The PDK used here is ASAP7 with modified .lib files: the timing, capacitance and power values were changed, while the .lef, .gds and wire RC files are unchanged. All results below are for the modified .lib, and differ from what the original PDK gives.

$ cat config.mk
export PLATFORM = asap7
export DESIGN_NAME = occ_axil_rd_responder
export DESIGN_NICKNAME = d
export VERILOG_FILES = /design/src/rtl/occ_axil_rd_responder.sv
export SDC_FILE = /design/constraint.sdc
export NUM_CORES = 1
export LEC_CHECK = 0
export BUFFER_PORTS_ARGS = -buffer_cell BUFx2_ASAP7_75t_R
export CORE_MARGIN = 2.5
export CORE_UTILIZATION = 55
export CORNER = WC
export DETAILED_ROUTE_END_ITERATION = 10
export PLACE_DENSITY = 0.8
export SETUP_SLACK_MARGIN = 2.0
export SLEW_MARGIN = 40
export SYNTH_ARGS = -nofsm -noshare
export SYNTH_HDL_FRONTEND = slang
export SYNTH_SLANG_ARGS = --single-unit
export TNS_END_PERCENT = 10
export WC_NLDM_LIB_FILES = /design/modified/asap7sc7p5t_AO_RVT_SS_nldm_211120.lib /design/modified/asap7sc7p5t_INVBUF_RVT_SS_nldm_220122.lib /design/modified/asap7sc7p5t_OA_RVT_SS_nldm_211120.lib /design/modified/asap7sc7p5t_SIMPLE_RVT_SS_nldm_211120.lib /design/modified/asap7sc7p5t_SEQ_RVT_SS_nldm_220123.lib
$ cat constraint.sdc
# times in ps, capacitances in fF
create_clock -name clk -period 1050 [get_ports clk]
set_clock_uncertainty 20 [all_clocks]
set_input_delay 262.5 -clock clk [delete_from_list [all_inputs] [get_ports clk]]
set_output_delay 262.5 -clock clk [all_outputs]
set_load 10 [all_outputs]
$ cat src/rtl/occ_axil_rd_responder.sv
// AXI4-Lite read-only responder that serves 256-bit occurrence-table lines from a fixed-latency memory port.
// Writes are accepted and answered with SLVERR. A credit-limited buffer absorbs R-channel backpressure.
module occ_axil_rd_responder #(
    parameter int unsigned AW         = 40,
    parameter int unsigned DW         = 256,
    parameter logic [63:0] BASE_ADDR  = 64'd0,
    parameter int unsigned MEM_AW     = 24,
    parameter int unsigned RD_LAT     = 2,
    parameter int unsigned RBUF_DEPTH = 4
) (
    input  logic              clk,
    input  logic              rst,
    input  logic [AW-1:0]     s_araddr,
    input  logic              s_arvalid,
    output logic              s_arready,
    output logic [DW-1:0]     s_rdata,
    output logic [1:0]        s_rresp,
    output logic              s_rvalid,
    input  logic              s_rready,
    input  logic [AW-1:0]     s_awaddr,
    input  logic              s_awvalid,
    output logic              s_awready,
    input  logic [DW-1:0]     s_wdata,
    input  logic [DW/8-1:0]   s_wstrb,
    input  logic              s_wvalid,
    output logic              s_wready,
    output logic [1:0]        s_bresp,
    output logic              s_bvalid,
    input  logic              s_bready,
    output logic              mem_en,
    output logic [MEM_AW-1:0] mem_addr,
    input  logic [DW-1:0]     mem_rdata,
    output logic [15:0]       err_cnt
);

    localparam int unsigned PTR_W = $clog2(RBUF_DEPTH);
    localparam int unsigned CNT_W = PTR_W + 1;

    if (DW != 256) begin : g_badDw
        $error("occ_axil_rd_responder: DW must be 256");
    end
    if (RD_LAT < 1) begin : g_badLat
        $error("occ_axil_rd_responder: RD_LAT must be at least 1");
    end
    if ((RBUF_DEPTH < RD_LAT + 1) || ((RBUF_DEPTH & (RBUF_DEPTH - 1)) != 0)) begin : g_badDepth
        $error("occ_axil_rd_responder: RBUF_DEPTH must be a power of 2 and >= RD_LAT+1");
    end

    typedef enum logic [1:0] {W_IDLE, W_GOTAW, W_GOTW, W_RESP} wstate_t;

    logic [63:0]      w_addrExt;
    logic [63:0]      w_off;
    logic [63:0]      w_idxFull;
    logic             w_inRange;
    logic             w_arHs;
    logic             w_rHs;
    logic             w_bHs;
    logic             w_push;
    logic             w_pushErr;
    logic             w_empty;
    logic [1:0]       w_errInc;
    logic [16:0]      w_errSum;
    logic             w_unused;

    logic [CNT_W-1:0] r_cnt;
    logic [RD_LAT-1:0] r_pipeValid;
    logic [RD_LAT-1:0] r_pipeErr;
    logic [DW-1:0]    r_bufData [RBUF_DEPTH];
    logic [1:0]       r_bufResp [RBUF_DEPTH];
    logic [PTR_W:0]   r_wrPtr;
    logic [PTR_W:0]   r_rdPtr;
    wstate_t          r_wState;
    wstate_t          w_wStateNext;

    assign w_unused = ^{s_awaddr, s_wdata, s_wstrb};

    // Line decode: the low five address bits select a byte inside the 32-byte line and are dropped.
    assign w_addrExt = 64'(s_araddr);
    assign w_off     = w_addrExt - BASE_ADDR;
    assign w_idxFull = w_off >> 5;
    assign w_inRange = (w_addrExt >= BASE_ADDR) && ((w_idxFull >> MEM_AW) == 64'd0);

    assign s_arready = !rst && (r_cnt < CNT_W'(RBUF_DEPTH));
    assign w_arHs    = s_arvalid && s_arready;
    assign w_rHs     = s_rvalid && s_rready;
    assign w_bHs     = s_bvalid && s_bready;

    always_ff @(posedge clk) begin
        if (rst) begin
            r_cnt <= '0;
        end else if (w_arHs && !w_rHs) begin
            r_cnt <= r_cnt + CNT_W'(1);
        end else if (!w_arHs && w_rHs) begin
            r_cnt <= r_cnt - CNT_W'(1);
        end
    end

    always_ff @(posedge clk) begin
        if (rst) begin
            mem_en   <= 1'b0;
            mem_addr <= '0;
        end else begin
            mem_en <= w_arHs && w_inRange;
            if (w_arHs && w_inRange) begin
                mem_addr <= w_idxFull[MEM_AW-1:0];
            end
        end
    end

    // Every accepted read walks this pipe so that out-of-range replies keep their place in line.
    // mem_rdata is sampled RD_LAT cycles after the edge that launches mem_en.
    always_ff @(posedge clk) begin
        if (rst) begin
            r_pipeValid <= '0;
            r_pipeErr   <= '0;
        end else begin
            r_pipeValid[0] <= w_arHs;
            r_pipeErr[0]   <= !w_inRange;
            for (int i = 1; i < RD_LAT; i++) begin
                r_pipeValid[i] <= r_pipeValid[i-1];
                r_pipeErr[i]   <= r_pipeErr[i-1];
            end
        end
    end

    assign w_push    = r_pipeValid[RD_LAT-1];
    assign w_pushErr = r_pipeErr[RD_LAT-1];
    assign w_empty   = (r_wrPtr == r_rdPtr);

    always_ff @(posedge clk) begin
        if (rst) begin
            for (int i = 0; i < RBUF_DEPTH; i++) begin
                r_bufData[i] <= '0;
                r_bufResp[i] <= 2'b00;
            end
        end else if (w_push) begin
            r_bufData[r_wrPtr[PTR_W-1:0]] <= w_pushErr ? '0 : mem_rdata;
            r_bufResp[r_wrPtr[PTR_W-1:0]] <= w_pushErr ? 2'b11 : 2'b00;
        end
    end

    always_ff @(posedge clk) begin
        if (rst) begin
            r_wrPtr <= '0;
            r_rdPtr <= '0;
        end else begin
            if (w_push) begin
                r_wrPtr <= r_wrPtr + (PTR_W+1)'(1);
            end
            if (w_rHs) begin
                r_rdPtr <= r_rdPtr + (PTR_W+1)'(1);
            end
        end
    end

    assign s_rvalid = !w_empty;
    assign s_rdata  = r_bufData[r_rdPtr[PTR_W-1:0]];
    assign s_rresp  = r_bufResp[r_rdPtr[PTR_W-1:0]];
    assign s_bresp  = 2'b10;

    always_ff @(posedge clk) begin
        if (rst) begin
            r_wState <= W_IDLE;
        end else begin
            r_wState <= w_wStateNext;
        end
    end

    // Write path: collect AW and W in either order, then answer SLVERR and wait for bready.
    always_comb begin
        w_wStateNext = r_wState;
        s_awready    = 1'b0;
        s_wready     = 1'b0;
        s_bvalid     = 1'b0;
        unique case (r_wState)
            W_IDLE: begin
                s_awready = 1'b1;
                s_wready  = 1'b1;
                if (s_awvalid && s_wvalid) begin
                    w_wStateNext = W_RESP;
                end else if (s_awvalid) begin
                    w_wStateNext = W_GOTAW;
                end else if (s_wvalid) begin
                    w_wStateNext = W_GOTW;
                end
            end
            W_GOTAW: begin
                s_wready = 1'b1;
                if (s_wvalid) begin
                    w_wStateNext = W_RESP;
                end
            end
            W_GOTW: begin
                s_awready = 1'b1;
                if (s_awvalid) begin
                    w_wStateNext = W_RESP;
                end
            end
            W_RESP: begin
                s_bvalid = 1'b1;
                if (s_bready) begin
                    w_wStateNext = W_IDLE;
                end
            end
            default: w_wStateNext = W_IDLE;
        endcase
        if (rst) begin
            s_awready = 1'b0;
            s_wready  = 1'b0;
        end
    end

    assign w_errInc = 2'(w_rHs && (s_rresp == 2'b11)) + 2'(w_bHs);
    assign w_errSum = {1'b0, err_cnt} + 17'(w_errInc);

    always_ff @(posedge clk) begin
        if (rst) begin
            err_cnt <= 16'd0;
        end else begin
            err_cnt <= w_errSum[16] ? 16'hFFFF : w_errSum[15:0];
        end
    end

endmodule

$ cat asap7_excerpts/config.mk
# Excerpt of asap7/config.mk
# A value set with ?= is a default, which the design's own settings replace.
export DONT_USE_CELLS          = *x1p*_ASAP7* *xp*_ASAP7*
export DONT_USE_CELLS          += SDF* ICG*
export IO_PLACER_H             ?= M4
export IO_PLACER_V             ?= M5
export MIN_ROUTING_LAYER       ?= M2
export MIN_CLK_ROUTING_LAYER   ?= M4
export MAX_ROUTING_LAYER       ?= M7
$ cat asap7_excerpts/tech.lef
# Excerpt of asap7/lef/asap7_tech_1x_201209.lef
LAYER M1
  TYPE ROUTING ;
  DIRECTION VERTICAL ;
  PITCH 0.036 ;
  WIDTH 0.018 ;
END M1
LAYER M2
  TYPE ROUTING ;
  DIRECTION HORIZONTAL ;
  WIDTH 0.018 ;
  PITCH 0.045 0.036 ;
END M2
LAYER M3
  TYPE ROUTING ;
  DIRECTION VERTICAL ;
  PITCH 0.036 ;
  WIDTH 0.018 ;
END M3
LAYER M4
  TYPE ROUTING ;
  DIRECTION HORIZONTAL ;
  PITCH 0.048 ;
  WIDTH 0.024 ;
END M4
LAYER M5
  TYPE ROUTING ;
  DIRECTION VERTICAL ;
  PITCH 0.048 ;
  WIDTH 0.024 ;
END M5
LAYER M6
  TYPE ROUTING ;
  DIRECTION HORIZONTAL ;
  PITCH 0.064 ;
  WIDTH 0.032 ;
END M6
LAYER M7
  TYPE ROUTING ;
  DIRECTION VERTICAL ;
  PITCH 0.064 ;
  WIDTH 0.032 ;
  TYPE ROUTING ;
  DIRECTION VERTICAL ;
END M7
# Excerpt of asap7/lef/asap7sc7p5t_28_R_1x_220121a.lef
SITE asap7sc7p5t
  CLASS CORE ;
  SIZE 0.054 BY 0.270 ;
END asap7sc7p5t
$ cat asap7_excerpts/setRC.tcl
# Excerpt of asap7/setRC.tcl
# kohm/um and fF/um, for estimates until the routed wires are extracted.
set_layer_rc -layer M2 -resistance 4.62311E-02 -capacitance 1.84542E-01
set_layer_rc -layer M3 -resistance 3.63251E-02 -capacitance 1.53955E-01
set_layer_rc -layer M4 -resistance 2.03083E-02 -capacitance 1.89434E-01
set_layer_rc -layer M5 -resistance 1.93005E-02 -capacitance 1.71593E-01
set_layer_rc -layer M6 -resistance 1.18619E-02 -capacitance 1.76146E-01
set_layer_rc -layer M7 -resistance 1.25311E-02 -capacitance 1.47030E-01
set_wire_rc -signal -resistance 3.23151E-02 -capacitance 1.73323E-01
set_wire_rc -clock -resistance 5.13971E-02 -capacitance 1.44549E-01
$ cat asap7_excerpts/modified/cells.lib
/* Modified .lib (not the original ASAP7 values) */
/* Excerpt of the modified library that the flow read. Cells: for some kinds of gate, the type with
   the most instances after synthesis of run 1. It also covers part of the worst setup path after
   synthesis of run 1. Delay tables are given for some arcs of that path, cut to the rows and
   columns near its slews and loads. Where several tables fit an arc's edges, the slowest sets its
   delay; tables that set no delay on this path are left out. The other tables are samples, cut to
   their first index points. All files have the units and conditions of the first. Everything else
   is left out. */
/* /design/modified/asap7sc7p5t_AO_RVT_SS_nldm_211120.lib (modified) */
library (asap7sc7p5t_AO_RVT_SS_nldm_211120) {
  delay_model : table_lookup;
  capacitive_load_unit (1,ff);
  leakage_power_unit : "1pW";
  time_unit : "1ps";
  voltage_unit : "1V";
  nom_voltage : 0.63;
  lu_table_template (delay_template_7x7_x1) {
    variable_1 : input_net_transition;
    variable_2 : total_output_net_capacitance;
  }
  power_lut_template (power_template_7x7_x1) {
    variable_1 : input_transition_time;
    variable_2 : total_output_net_capacitance;
  }
  cell (AO21x1_ASAP7_75t_R) {
    area : 0.08748;
    leakage_power () {
      value : 1053.08;
    }
    pin (Y) {
      direction : output;
      function : "(A1 * A2) + (B)";
      timing () {
        related_pin : "A2";
        timing_sense : positive_unate;
        timing_type : combinational;
        cell_rise (delay_template_7x7_x1) {
          index_1 ("10, 20");
          index_2 ("5.76, 11.52, 23.04");
          values ( \
            "52.8544, 85.6758, 151.184", \
            "55.7184, 88.5502, 154.052" \
          );
        }
      }
      internal_power () {
        related_pin : "B";
        when : "(!A1 * !A2)";
        rise_power (power_template_7x7_x1) {
          index_1 ("5, 10, 20");
          index_2 ("0.72, 1.44, 2.88");
          values ( \
            "0.073485, 0.0758956, 0.0777379", \
            "0.0713564, 0.0738603, 0.0758767", \
            "0.0674427, 0.0696582, 0.0721668" \
          );
        }
      }
    }
    pin (A1) {
      direction : input;
      capacitance : 0.715163;
    }
    pin (A2) {
      direction : input;
      capacitance : 0.73427;
    }
    pin (B) {
      direction : input;
      capacitance : 0.735506;
    }
  }
}
/* /design/modified/asap7sc7p5t_INVBUF_RVT_SS_nldm_220122.lib (modified) */
library (asap7sc7p5t_INVBUF_RVT_SS_nldm_211120) {
  lu_table_template (delay_template_7x7_x1) {
    variable_1 : input_net_transition;
    variable_2 : total_output_net_capacitance;
  }
  power_lut_template (power_template_7x7_x1) {
    variable_1 : input_transition_time;
    variable_2 : total_output_net_capacitance;
  }
  cell (BUFx2_ASAP7_75t_R) {
    area : 0.0729;
    leakage_power () {
      value : 2074.49;
    }
    pin (Y) {
      direction : output;
      function : "A";
    }
    pin (A) {
      direction : input;
      capacitance : 0.471045;
    }
  }
  cell (BUFx3_ASAP7_75t_R) {
    area : 0.08748;
    pin (Y) {
      direction : output;
      function : "A";
      timing () {
        related_pin : "A";
        timing_sense : positive_unate;
        timing_type : combinational;
        cell_fall (delay_template_7x7_x1) {
          index_1 ("10, 20");
          index_2 ("1.44, 2.88, 5.76");
          values ( \
            "27.225, 30.7131, 36.5226", \
            "30.989, 34.4806, 40.3043" \
          );
        }
      }
    }
    pin (A) {
      direction : input;
      capacitance : 0.546568;
    }
  }
  cell (INVx1_ASAP7_75t_R) {
    area : 0.04374;
    leakage_power () {
      value : 728.373;
    }
    pin (Y) {
      direction : output;
      function : "!A";
      timing () {
        related_pin : "A";
        timing_sense : negative_unate;
        timing_type : combinational;
        cell_rise (delay_template_7x7_x1) {
          index_1 ("5, 10");
          index_2 ("0.72, 1.44, 2.88");
          values ( \
            "9.04179, 13.3072, 21.7296", \
            "10.652, 14.9468, 23.3789" \
          );
        }
      }
      internal_power () {
        related_pin : "A";
        rise_power (power_template_7x7_x1) {
          index_1 ("5, 10, 20");
          index_2 ("0.72, 1.44, 2.88");
          values ( \
            "0.0795791, 0.0808076, 0.0816809", \
            "0.0773042, 0.0790553, 0.0800847", \
            "0.0746976, 0.0759082, 0.0771983" \
          );
        }
      }
    }
    pin (A) {
      direction : input;
      capacitance : 0.700307;
    }
  }
}
/* /design/modified/asap7sc7p5t_OA_RVT_SS_nldm_211120.lib (modified) */
library (asap7sc7p5t_OA_RVT_SS_nldm_211120) {
  lu_table_template (delay_template_7x7_x1) {
    variable_1 : input_net_transition;
    variable_2 : total_output_net_capacitance;
  }
  cell (OA211x2_ASAP7_75t_R) {
    area : 0.11664;
    leakage_power () {
      value : 2267.17;
    }
    pin (Y) {
      direction : output;
      function : "(A1 * B * C) + (A2 * B * C)";
      timing () {
        related_pin : "A1";
        timing_sense : positive_unate;
        timing_type : combinational;
        cell_rise (delay_template_7x7_x1) {
          index_1 ("5, 10");
          index_2 ("1.44, 2.88");
          values ( \
            "52.9675, 62.1018", \
            "54.91, 64.0219" \
          );
        }
      }
    }
    pin (A1) {
      direction : input;
      capacitance : 0.447993;
    }
    pin (A2) {
      direction : input;
      capacitance : 0.476589;
    }
    pin (B) {
      direction : input;
      capacitance : 0.361293;
    }
    pin (C) {
      direction : input;
      capacitance : 0.371404;
    }
  }
}
/* /design/modified/asap7sc7p5t_SIMPLE_RVT_SS_nldm_211120.lib (modified) */
library (asap7sc7p5t_SIMPLE_RVT_SS_nldm_211120) {
  lu_table_template (delay_template_7x7_x1) {
    variable_1 : input_net_transition;
    variable_2 : total_output_net_capacitance;
  }
  cell (AND2x2_ASAP7_75t_R) {
    area : 0.08748;
    pin (Y) {
      direction : output;
      function : "(A * B)";
      timing () {
        related_pin : "A";
        timing_sense : positive_unate;
        timing_type : combinational;
        cell_rise (delay_template_7x7_x1) {
          index_1 ("80, 160, 320");
          index_2 ("1.44, 2.88, 5.76");
          values ( \
            "57.3164, 64.7949, 77.8299", \
            "70.9806, 78.8006, 92.1322", \
            "89.0588, 97.6001, 111.551" \
          );
        }
      }
    }
    pin (A) {
      direction : input;
      capacitance : 0.456446;
    }
    pin (B) {
      direction : input;
      capacitance : 0.500196;
    }
  }
  cell (AND3x1_ASAP7_75t_R) {
    area : 0.08748;
    leakage_power () {
      value : 1537.96;
    }
    pin (Y) {
      direction : output;
      function : "(A * B * C)";
    }
    pin (A) {
      direction : input;
      capacitance : 0.559641;
    }
    pin (B) {
      direction : input;
      capacitance : 0.521356;
    }
    pin (C) {
      direction : input;
      capacitance : 0.52055;
    }
  }
  cell (FAx1_ASAP7_75t_R) {
    area : 0.20412;
    leakage_power () {
      value : 2644.14;
    }
    pin (CON) {
      direction : output;
      function : "(!A * !B) + (!A * !CI) + (!B * !CI)";
      timing () {
        related_pin : "CI";
        timing_sense : negative_unate;
        timing_type : combinational;
        when : "(A * !B)";
        cell_fall (delay_template_7x7_x1) {
          index_1 ("10, 20, 40, 80");
          index_2 ("1.44, 2.88, 5.76");
          values ( \
            "31.8085, 46.386, 75.1327", \
            "35.4444, 50.0236, 78.7551", \
            "43.2321, 57.4724, 86.6169", \
            "57.0204, 73.529, 102.356" \
          );
        }
      }
    }
    pin (SN) {
      direction : output;
      function : "(A * B * !CI) + (A * !B * CI) + (!A * B * CI) + (!A * !B * !CI)";
    }
    pin (A) {
      direction : input;
      capacitance : 1.71505;
    }
    pin (B) {
      direction : input;
      capacitance : 1.87657;
    }
    pin (CI) {
      direction : input;
      capacitance : 1.42402;
    }
  }
  cell (NAND2x1_ASAP7_75t_R) {
    area : 0.08748;
    leakage_power () {
      value : 1305.47;
    }
    pin (Y) {
      direction : output;
      function : "(!A) + (!B)";
      timing () {
        related_pin : "A";
        timing_sense : negative_unate;
        timing_type : combinational;
        cell_rise (delay_template_7x7_x1) {
          index_1 ("5, 10, 20");
          index_2 ("0.72, 1.44");
          values ( \
            "12.077, 15.9064", \
            "13.4035, 17.2658", \
            "16.2578, 20.0966" \
          );
        }
      }
    }
    pin (A) {
      direction : input;
      capacitance : 1.27636;
    }
    pin (B) {
      direction : input;
      capacitance : 1.27573;
    }
  }
  cell (NOR2x1_ASAP7_75t_R) {
    area : 0.08748;
    leakage_power () {
      value : 933.246;
    }
    pin (Y) {
      direction : output;
      function : "(!A * !B)";
      timing () {
        related_pin : "B";
        timing_sense : negative_unate;
        timing_type : combinational;
        cell_rise (delay_template_7x7_x1) {
          index_1 ("10, 20, 40, 80");
          index_2 ("0.72, 1.44");
          values ( \
            "16.5996, 22.4625", \
            "20.312, 26.1339", \
            "25.2066, 33.0401", \
            "31.262, 41.5649" \
          );
        }
      }
    }
    pin (A) {
      direction : input;
      capacitance : 1.11884;
    }
    pin (B) {
      direction : input;
      capacitance : 1.13723;
    }
  }
  cell (OR2x2_ASAP7_75t_R) {
    area : 0.08748;
    pin (Y) {
      direction : output;
      function : "(A) + (B)";
      timing () {
        related_pin : "A";
        timing_sense : positive_unate;
        timing_type : combinational;
        cell_fall (delay_template_7x7_x1) {
          index_1 ("40, 80");
          index_2 ("2.88, 5.76, 11.52");
          values ( \
            "46.5182, 54.6599, 68.8269", \
            "54.1378, 62.4168, 76.7683" \
          );
        }
      }
    }
    pin (A) {
      direction : input;
      capacitance : 0.657517;
    }
    pin (B) {
      direction : input;
      capacitance : 0.676681;
    }
  }
  cell (OR3x1_ASAP7_75t_R) {
    area : 0.08748;
    leakage_power () {
      value : 1369.98;
    }
    pin (Y) {
      direction : output;
      function : "(A) + (B) + (C)";
    }
    pin (A) {
      direction : input;
      capacitance : 0.763359;
    }
    pin (B) {
      direction : input;
      capacitance : 0.710155;
    }
    pin (C) {
      direction : input;
      capacitance : 0.710879;
    }
  }
  cell (TIEHIx1_ASAP7_75t_R) {
    area : 0.04374;
    leakage_power () {
      value : 0.756108;
    }
    pin (H) {
      direction : output;
      function : "1";
    }
  }
  cell (XNOR2x2_ASAP7_75t_R) {
    area : 0.16038;
    leakage_power () {
      value : 4755.94;
    }
    pin (Y) {
      direction : output;
      function : "(A * B) + (!A * !B)";
      timing () {
        related_pin : "A";
        timing_sense : positive_unate;
        timing_type : combinational;
        when : "B";
        cell_rise (delay_template_7x7_x1) {
          index_1 ("5, 10, 20");
          index_2 ("1.44, 2.88");
          values ( \
            "43.8272, 51.9156", \
            "45.6461, 53.7373", \
            "49.2309, 57.3073" \
          );
        }
      }
    }
    pin (A) {
      direction : input;
      capacitance : 1.10969;
    }
    pin (B) {
      direction : input;
      capacitance : 1.05631;
    }
  }
}
/* /design/modified/asap7sc7p5t_SEQ_RVT_SS_nldm_220123.lib (modified) */
library (asap7sc7p5t_SEQ_RVT_SS_nldm_220123) {
  lu_table_template (delay_template_7x7) {
    variable_1 : input_net_transition;
    variable_2 : total_output_net_capacitance;
  }
  power_lut_template (passive_power_template_7x1) {
    variable_1 : input_transition_time;
  }
  cell (DFFHQNx1_ASAP7_75t_R) {
    area : 0.2916;
    leakage_power () {
      value : 3211.2;
    }
    pin (QN) {
      direction : output;
      function : "IQN";
      timing () {
        related_pin : "CLK";
        timing_sense : non_unate;
        timing_type : rising_edge;
        cell_fall (delay_template_7x7) {
          index_1 ("5, 10");
          index_2 ("0.72, 1.44, 2.88");
          values ( \
            "77.9059, 87.2942, 102.072", \
            "79.9545, 89.3379, 104.131" \
          );
        }
      }
    }
    pin (CLK) {
      direction : input;
      capacitance : 0.482369;
      internal_power () {
        when : "(!D * !QN)";
        fall_power (passive_power_template_7x1) {
          index_1 ("5, 10");
          values ( \
            "0.279807, 0.278503" \
          );
        }
      }
    }
    pin (D) {
      direction : input;
      capacitance : 0.566704;
    }
    ff (IQN,IQNN) {
      clocked_on : "CLK";
      next_state : "!D";
    }
  }
}
The following results are with the modified .lib, not the original.
**Use of the excerpt's cells after synthesis of run 1**

Instances and area:

| cell | count | area (um^2) |
|---|---|---|
| DFFHQNx1 | 1,086 | 316.678 |
| INVx1 | 1,084 | 47.414 |
| AO21x1 | 772 | 67.535 |
| BUFx2 | 338 | 24.640 |
| OA211x2 | 286 | 33.359 |
| NOR2x1 | 269 | 23.532 |
| NAND2x1 | 268 | 23.445 |
| AND3x1 | 266 | 23.270 |
| BUFx3 | 108 | 9.448 |
| OR3x1 | 31 | 2.712 |
| XNOR2x2 | 13 | 2.085 |
| AND2x2 | 9 | 0.787 |
| OR2x2 | 5 | 0.437 |
| FAx1 | 2 | 0.408 |
| TIEHIx1 | 1 | 0.044 |
| other types (21) | 852 | 112.295 |
| all cells | 5,390 | 688.089 |

**Slew, load and delay along the worst setup path after synthesis of run 1**

No wires, ideal clock.

- Path kind: register to register
- Clock arrival at the launching flip-flop: 0.0 ps

Arc by arc:

| cell | timing arc | edges | input slew (ps) | output load (fF) | cell delay (ps) |
|---|---|---|---|---|---|
| DFFHQNx1 | CLK -> QN | rise -> fall | 0.0 | 0.94 | 78.8 |
| BUFx2 | A -> Y | fall -> fall | 37.9 | 5.52 | 52.6 |
| BUFx2 | A -> Y | fall -> fall | 35.6 | 5.37 | 51.4 |
| NOR2x1 | B -> Y | fall -> rise | 34.9 | 0.73 | 24.1 |
| AO21x1 | B -> Y | rise -> rise | 30.2 | 0.73 | 24.9 |
| AO21x1 | A2 -> Y | rise -> rise | 16.4 | 10.93 | 84.1 |
| AND2x2 | A -> Y | rise -> rise | 141.8 | 1.42 | 67.8 |
| FAx1 | CI -> CON | rise -> fall | 28.1 | 3.26 | 56.8 |
| OR4x1 | D -> Y | fall -> fall | 111.9 | 3.89 | 88.3 |
| OR2x2 | A -> Y | fall -> fall | 51.8 | 5.06 | 54.9 |
| OR4x1 | B -> Y | fall -> fall | 33.5 | 0.55 | 54.0 |
| BUFx3 | A -> Y | fall -> fall | 19.7 | 5.69 | 40.1 |
| BUFx4f | A -> Y | fall -> fall | 27.0 | 14.11 | 51.0 |
| AOI21x1 | A2 -> Y | fall -> rise | 43.2 | 0.57 | 19.6 |

- Data arrival time: 748.3 ps
- Required time: 996.2 ps
- Slack: 247.9 ps

The following results are with the modified .lib, not the original.
==> results of run 1 <==
cell families (layout without fill, tap and decap cells):
logic type               Yosys count  in the layout  share of synthesized area [%]
AND/OR/NAND/NOR                  863            863                           11.0
other                              2              2                         0.0127
adder cells (fa/ha/maj)            2              2                         0.0593
AO/OA/AOI/OAI                   1851           1851                           29.8
buffers and inverters           1566           1971                           12.6
flip-flops                      1086           1086                           46.0
XOR/XNOR                          20             20                          0.477
placed cells by master, fill, tap and decap left out, types with 3 or more instances in the layout:
cell type  instances
DFFHQNx1        1084
AOI21x1           15
INVx3              4
NOR2x1           269
OA211x2          286
AND2x2             9
OR2x2              5
XOR2x1             3
AND3x1           266
BUFx3             81
INVx2              7
OAI21x1            3
BUFx16f           80
INVx1           1083
BUFx4             18
OR3x1             31
BUFx12             3
BUFx8              9
BUFx6f            73
XNOR2x2           13
NAND2x1          268
OR4x1              9
INVx6              5
OA21x2             4
BUFx2            601
INVx4              3
AND3x2             3
AO22x1           768
AO21x1           772
where the power goes:
group / internal [mW] / switching [mW] / total (mW)
Clock: 0.340 / 0.347 / 0.688
Sequential: 0.615 / 0.00731 / 0.625
Combinational: 0.0606 / 0.149 / 0.216
Total: 1.02 / 0.504 / 1.53
area by class of cell:
class	instances	area, sq um	area share (%)
Sequential cell	1086	317	42.1
Multi-Input combinational cell	2736	284	37.8
Tap cell	326	9.51	1.26
Tie cell	2	0.0875	0.0116
Inverter	1087	47.6	6.34
Clock buffer	98	24.0	3.19
Clock inverter	16	1.39	0.184
Timing Repair Buffer	770	68.0	9.05
worst max-delay path: cells and delay by family (launching register included):
kind | cells | cell delay [ps]
flops | 1 | 157
compound gates | 2 | 156
buf+inv | 4 | 207
metal layers:
| metal | up-vias | GRT usage [%] |
|---|---|---|
| M1 | 18582 | - |
| M2 | 26036 | 26.3 |
| M3 | 3435 | 22.0 |
| M4 | 504 | 5.35 |
| M5 | 6 | 4.60 |
| M6 | 2 | 0 |
| M7 | - | 0 |
per-stage QoR:
| step | cell area (sq um) | setup slack [ps] | hold slack, ps | instances | power [mW] |
|---|---|---|---|---|---|
| finish | 752 | 53.5 | 62.6 | 6121 | 1.53 |
| global placement | 716 | 161 | 67.9 | 5961 | 0.850 |
| CTS | 746 | 18.5 | 63.6 | 6095 | 1.53 |
| floorplan | 688 | 248 | 67.5 | 5390 | 0.800 |
| global route | 752 | 24.6 | 65.0 | 6121 | 1.57 |
| detailed placement | 720 | 158 | 67.9 | 5981 | 0.856 |
timing repair:
item / CTS / global route
hold buffers: 0 / 0
setup endpoints to repair: 0 / 7
setup buffers: 0 / 7
sequential cells by signal, summed over array words and instances (netlist names), 3 cells and up, named ones only:
name,cells
mem_addr,24
r_cnt,3
r_bufResp,4
err_cnt,16
r_wrPtr,3
r_bufData,1024
r_rdPtr,3
worst paths after layout:
check	from	endpoint	slack [ps]	cells past startpoint
setup / recovery	flip-flop	s_rdata[166]	54	6
setup reg to reg	r_wrPtr[0]	err_cnt[0]	202	9
hold / removal	r_pipeValid[0]	r_pipeValid[1]	63	1
hold reg to reg	r_pipeValid[0]	r_pipeValid[1]	63	1
==> reports/summary.txt, run 1 <==
Status: completed
Syn. warnings: 1
DR WL M4: 2620 um
Maximum root-to-sink buffer count: 3
CP Data Arrival Time: 714 ps
M3 wire length: 7380 um
Worst Hold Class: flip-flop to flip-flop
Starting Density: 55.5%
Most common cell in the synthesized netlist: DFFHQNx1
Avg WL per Cell: 2.74 um
Max Fclk: 1.00 GHz
Share of cells above drive strength 1: 21.0%
Rel. slew slack: 35.9%
Maximum vdd drop: 1.29 mV
Global-route wire length before repair: 24,700 um
Largest fanout on the critical path: 56
Async set-or-reset flop fraction in the synthesized netlist: 0%
Yosys top cell area share: 46.0%
Kind of critical path: flip-flop to output pin
Synth area leaders: DFFHQNx1 46%, AO22x1 15%, AO21x1 9.8%
Largest net degree at the start of global routing: 83
Most common flop cell mapped by yosys: DFFHQNx1
Antenna Nets Post-Route: 0
Post-synth top cells: 1,086 x DFFHQNx1, 1,084 x INVx1, 772 x AO21x1
Resized Gates After CTS: 0
Register bit total from synthesis: 1,086
CP max stage cell: DFFHQNx3
FP Rows: 130
Die extent in y: 40.4 um
# Max-Cap Violations: 0
# fillers: 6,116
Clock period minus final worst setup slack: 996 ps
# H-tree levels: 3
Ports: 937
Fin. max-slew vios: 0
DP Wirelength: 11,100 um
Area delta synth->final: 9.23%
Core area: 1240 sq um
Worst Path Required: 768 ps
CTS Buf Count: 66
Clock Sinks: 1,086
Final core occ: 60.6%
Leak: 9680 nW
DR pass1 iterations: 4
CP endpoint kind: output pin
Tcrit/Tclk final: 94.9%
TritonCTS clock tree: built
Final Hold Viols: 0
Synth area leader: DFFHQNx1
IO buf count: 601
CP peak stage delay: 157 ps
Antenna cells: 0
WL final: 16,700 um
Final setup viols: 0
P per Cell Area: 2030 nW/um^2
Clock Pin Slew Worst Setup and Hold Paths: 23 ps
Worst skew pair latency: 146 ps
Sequential share of the synthesized area: 46.0%
DRC viols: 0
Grt ovf: 0
Die area: 1630 sq um
CP startpoint kind: flip-flop
Vias: 48,565
Synthesized Nets: 6,023
Synth Area per Inst: 0.128 sq um
Routability Congestion: 0.597
1st-iter DRT viols: 1,164
Die extent in x: 40.4 um
Worst-margin pin slew: 205 ps
Post-Synthesis Cells: 5,390
Critical Path Most Common Cell: BUFx3
Setup TNS Final: 0 ps
Nets: 6,382
Tot GR Track Use: 11.8%
Unrepaired setup endpoints after global routing: no
DR vias/cell: 7.93
Vias in the first global route: 43,473
Root Driver: BUFx8
Syn Std Cell Area: 688 sq um
Crit path cell chain: BUFx3 > BUFx3 > BUFx6f > OA211x2 > AO21x1 > BUFx2
Routed M2 length: 5710 um
Post-synth cell types: 36
No activity file was read; power rests on OpenSTA's default activity.
==> inputs of run 2 (changes only) <==
- RECOVER_POWER: not set -> 25
The following results are with the modified .lib, not the original.
==> run 2 against run 1 <==
Net effect:
- global-route usage unchanged
- critical path depth unchanged
- worst hold slack about the same
- final area down 0.11%
- the flow now finishes with violations (slew limit)
- maximum frequency up 0.31%
- via count about the same
- count of clock-buffer cells in the layout unchanged
- critical endpoint is now s_rdata[65]
==> reports/summary.txt, run 2 (synthesis gave the netlist of run 1 again) <==
DP Wirelength: 11,100 um
Starting Density: 55.5%
Unrepaired setup endpoints after global routing: no
Clock period minus final worst setup slack: 993 ps
Die extent in x: 40.4 um
CP peak stage delay: 156 ps
# H-tree levels: 3
DR pass1 iterations: 4
Crit path cell chain: BUFx6f > BUFx6f > BUFx3 > OA211x2 > AO21x1 > BUFx2
Max Fclk: 1.01 GHz
Area delta synth->final: 9.12%
Largest Register: r_bufData
Failing checks: slew limit
Global route hottest layer: M2
IO buf count: 601
Largest fanout on the critical path: 32
Worst Hold Class: flip-flop to flip-flop
DR vias/cell: 7.93
Fin. max-slew vios: 100
Tot GR Track Use: 11.8%
Routability Congestion: 0.597
Maximum root-to-sink buffer count: 3
Vias in the first global route: 43,473
# Max-Cap Violations: 0
Largest regs: r_bufData x1024, mem_addr x24, err_cnt x16
CP endpoint kind: output pin
P per Cell Area: 2040 nW/um^2
Max reg flops: 1,024
Clock Pin Slew Worst Setup and Hold Paths: 24 ps
Largest net degree at the start of global routing: 83
Core area: 1240 sq um
Hold Buf Count CTS: 0
Maximum vdd drop: 1.29 mV
Final Hold Viols: 0
CP Buf/Inv Count: 4
Post-CTS setup buffers: 0
WP depth: 6
FP Rows: 130
Clock Sinks: 1,086
Commonest cells after routing, fill and taps aside: 1,086 x INVx1, 1,084 x DFFHQNx1, 772 x AO21x1, 768 x AO22x1, 621 x BUFx2
M2 Use GR: 26.3%
Share of cells above drive strength 1: 20.9%
CTS Buf Count: 66
Tcrit/Tclk final: 94.6%
Setup TNS Final: 0 ps
R2R depth: 9
Die area: 1630 sq um
Nets: 6,382
Hold path depth: 1
Rel. slew slack: -21.0%
Grt M3 use: 22.0%
Critical Path Most Common Cell: BUFx6f
Grt ovf: 0
Power Total: 1.53 mW
WL final: 16,800 um
Status: complete, but fails checks
Commonest non-fill, non-tap cell in the layout: INVx1
CP delay by family, top: buffers and inverters
TritonCTS clock tree: built
Worst-margin pin slew: 387 ps
Global-route wire length before repair: 24,700 um
Final core occ: 60.6%
Worst skew pair latency: 146 ps
CP max stage cell: DFFHQNx3
Die extent in y: 40.4 um
M4 usage: 5.35%
Avg WL per Cell: 2.74 um
DRC viols: 0
# fillers: 6,132
Kind of critical path: flip-flop to output pin
Antenna Nets Post-Route: 0
Resized Gates After CTS: 0
Root Driver: BUFx8
Leak: 9630 nW
Worst Path Required: 768 ps
Vias: 48,544
Ports: 937
1st-iter DRT viols: 1,185
CP Data Arrival Time: 711 ps
Antenna cells: 0
CP startpoint kind: flip-flop
Final setup viols: 0
[run 2: cell type report]
type                    count  area [sq um]  share of cell area [%]
inverters                1087          47.6                    6.34
clock inverters            16          1.39                   0.184
well taps                 326          9.51                    1.27
tie cells                   2        0.0875                  0.0117
multi-input cells        2736           284                    37.9
clock buffers              98          24.0                    3.19
flip-flops and latches   1086           317                    42.2
repair buffers            770          67.3                    8.97
[run 2: metal layers]
layer / wire length (um) / vias to the layer above / part of all wire (%)
M3: 7360 / 3432 / 44
M2: 5690 / 26005 / 34
M7: 0 / - / 0
M4: 2640 / 518 / 16
M6: 1 / 2 / 0.0060
M1: - / 18581 / -
M5: 1050 / 6 / 6.3
[run 2: path summary, 6_finish.rpt]
kind / startpoint / to / slack, ps
max: flip-flop / s_rdata[65] / 57
min: r_pipeValid[0] / r_pipeValid[1] / 63
max reg2reg: r_wrPtr[0] / err_cnt[0] / 199
min reg2reg: r_pipeValid[0] / r_pipeValid[1] / 63
[run 2: power by group]
| part | total [mW] | switching, mW | internal [mW] |
|---|---|---|---|
| clock | 0.688 | 0.348 | 0.340 |
| sequential | 0.625 | 0.00730 | 0.615 |
| combinational | 0.216 | 0.149 | 0.0605 |
| total | 1.53 | 0.504 | 1.02 |
[run 2: worst reg2reg max path: stages, from the launching register on]
cell and delay [ps]:
DFFHQNx1 150, XOR2x1 80, OA31x2 90, AND2x2 56
FAx1 61, OR4x1 90, OR2x2 58, OR4x1 111
BUFx3 77, AOI21x1 22
[run 2: per-stage QoR]
| step | hold slack [ps] | instance area (sq um) | worst slack (ps) | std cells |
|---|---|---|---|---|
| after CTS | 63.6 | 746 | 18.5 | 6095 |
| after global placement | 67.9 | 716 | 161 | 5961 |
| after detailed placement | 67.9 | 720 | 158 | 5981 |
| after floorplan | 67.5 | 688 | 248 | 5390 |
| after global routing | 65.0 | 751 | 24.6 | 6121 |
| final | 62.7 | 751 | 56.6 | 6121 |
==> inputs of run 3 (changes only) <==
- ABC_AREA: not set -> 1
- CELL_PAD_IN_SITES_DETAIL_PLACEMENT: not set -> 0
- CELL_PAD_IN_SITES_GLOBAL_PLACEMENT: not set -> 1
- CORE_UTILIZATION: 55 -> 47
- PLACE_DENSITY: 0.8 -> not set
- PLACE_DENSITY_LB_ADDON: not set -> 0.1
The following results are with the modified .lib, not the original.
==> run 3 against run 2 <==
Net effect:
- the run still ends with slew limit unresolved
- final area decreased by 0.78%
- cell count increased by 1.7%
- worst hold slack improved by 6.0 ps
- synthesized area decreased by 2.2%
- clock power increased by 2%
- die area increased by 13%
- critical endpoint is now r_bufData[3][234]
- worst setup slack got worse by 19 ps
- via count increased by 4.6%
==> reports/summary.txt, run 3 <==
Status: complete, but fails checks
Failing checks: slew limit
Setup ws final: 37.9 ps
FP Rows: 139
DRC viols: 0
Maximum vdd drop: 1.73 mV
Setup TNS Final: 0 ps
Yosys top cell area share: 47.1%
Resized Gates After CTS: 0
# fillers: 7,884
Die area: 1830 sq um
Core area: 1420 sq um
Leak: 9520 nW
DR vias/cell: 8.16
Rel. slew slack: -54.3%
CP endpoint kind: flip-flop
IO buf count: 601
# Max-Cap Violations: 0
Register bit total from synthesis: 1,086
Largest Register: r_bufData
Synthesized Nets: 6,133
# H-tree levels: 3
Final core occ: 52.6%
Syn Std Cell Area: 673 sq um
Die extent in y: 42.8 um
Power Total: 1.69 mW
Commonest non-fill, non-tap cell in the layout: AO21x1
DR WL M4: 2470 um
WP depth: 9
Crit path cell chain: BUFx2 > NOR2x1 > NAND2x1 > INVx1 > BUFx2 > BUFx2 > BUFx2 > AND3x1 > AO21x1
Max Fclk: 0.988 GHz
Synth Area per Inst: 0.122 sq um
Synth area leaders: DFFHQNx1 47%, AO21x1 17%, AO32x1 13%
Crit path from: rst
Post-CTS setup buffers: 0
Setup slack on the worst flop-to-flop path: 79 ps
Tcrit/Tclk final: 96.4%
Vias: 50,799
Pre-CTS setup slack: 163 ps
Async set-or-reset flop fraction in the synthesized netlist: 0%
CP startpoint kind: primary input
Reg2reg end: r_bufData[3][234]
Worst skew pair latency: 149 ps
CTS Buf Count: 69
Largest regs: r_bufData x1024, mem_addr x24, err_cnt x16
Largest net degree at the start of global routing: 97
Reg area: 317 sq um
TritonCTS clock tree: built
Hold Buf Count CTS: 0
Max reg flops: 1,024
Most common flop cell mapped by yosys: DFFHQNx1
Final setup viols: 0
Worst r2r src: r_pipeValid[1]
Worst-margin pin slew: 494 ps
Clock Pin Slew Worst Setup and Hold Paths: 23 ps
Critical Path Most Common Cell: BUFx2
Largest fanout on the critical path: 41
Global-route wire length before repair: 26,800 um
Maximum root-to-sink buffer count: 3
Synth area leader: DFFHQNx1
Worst Setup EP: r_bufData[3][234]
CP Buf/Inv Count: 5
Final Hold Viols: 0
Commonest cells after routing, fill and taps aside: 1,296 x AO21x1, 1,105 x INVx1, 1,084 x DFFHQNx1, 771 x AO32x1, 639 x BUFx2
Antenna cells: 0
CP Data Arrival Time: 1112 ps
Post-synth top cells: 1,296 x AO21x1, 1,105 x INVx1, 1,086 x DFFHQNx1
1st-iter DRT viols: 1,269
Routed M2 length: 6970 um
Antenna Nets Post-Route: 0
Vias in the first global route: 43,911
Grt ovf: 0
Worst Hold Class: flip-flop to flip-flop
CP delay by family, top: buffers and inverters
P per Cell Area: 2270 nW/um^2
Unrepaired setup endpoints after global routing: no
WL final: 18,500 um
Worst Path Required: 1150 ps
Post-Synthesis Cells: 5,500
Share of cells above drive strength 1: 15.8%
DR pass1 iterations: 4
Fin. max-slew vios: 478
Clock Sinks: 1,086
Root Driver: BUFx8
DP Wirelength: 11,500 um
Post-synth cell types: 32
Avg WL per Cell: 2.96 um
Routability Congestion: 0.558
Most common cell in the synthesized netlist: AO21x1
R2R depth: 8
Sequential share of the synthesized area: 47.1%
CP max stage cell: INVx1
Area of the multi-input gates: 268 sq um
Ports: 937
Clock period minus final worst setup slack: 1012 ps
M3 wire length: 7970 um
CP peak stage delay: 155 ps
Die extent in x: 42.8 um
Syn. warnings: 1
Area delta synth->final: 10.7%
Starting Density: 47.5%
Nets: 6,461
Tot GR Track Use: 11.5%
Kind of critical path: primary input to flip-flop
[run 3: kinds of logic (layout without fill, tap and decap cells)]
group                    Yosys count  in the layout  synth area share [%]
AO/OA/AOI/OAI                   2119           2119                  31.1
buffers and inverters           1634           2013                  13.0
flip-flops                      1086           1086                  47.1
AND/OR/NAND/NOR                  650            650                  8.55
XOR/XNOR                           7              7                 0.167
adder cells (fa/ha/maj)            2              2                0.0607
other                              2              2                0.0130
[run 3: worst min path at each step]
stage | endpoint | depth (start not counted) | slack (ps) | start
4_1_cts | r_pipeErr[1] | 1 | 69 | r_pipeErr[0]
2_1_floorplan | r_pipeErr[1] | 1 | 68 | r_pipeErr[0]
5_1_grt | r_pipeValid[1] | 1 | 70 | r_pipeValid[0]
3_5_place_dp | r_pipeErr[1] | 1 | 68 | r_pipeErr[0]
6_report | r_pipeErr[1] | 1 | 69 | r_pipeErr[0]
3_3_place_gp | r_pipeErr[1] | 1 | 68 | r_pipeErr[0]
[run 3: per-stage QoR]
| stage | hold slack (ps) | std cells | cell area (sq um) |
|---|---|---|---|
| after floorplan | 67.5 | 5500 | 673 |
| after global placement | 67.9 | 6036 | 701 |
| after detailed placement | 68.0 | 6056 | 707 |
| after CTS | 68.5 | 6178 | 734 |
| after global routing | 70.5 | 6227 | 745 |
| final | 68.7 | 6227 | 745 |
[run 3: cell type report]
class                   instances  share of cell area (%)
clock buffers                  94                    3.27
well taps                     348                    1.36
repair buffers                779                    10.0
clock inverters                28                   0.254
tie cells                       2                  0.0117
inverters                    1112                    6.55
multi-input cells            2778                    36.0
flip-flops and latches       1086                    42.5
[run 3: where the power goes]
group          leakage [nW]  internal (mW)  switching, mW
logic                  6140         0.0999          0.263
clock network           601          0.349          0.356
registers              2780          0.606        0.00517
total                  9520           1.05          0.624
[run 3: per-layer routing]
layer  share of wire, %  global-route usage (%)  vias up
M7                    0                       0        -
M6                0.054                       0        0
M5                  5.6                    4.08       10
M4                   13                    5.82      479
M3                   43                    20.4     2977
M2                   38                    26.3    27836
M1                    -                       -    19497
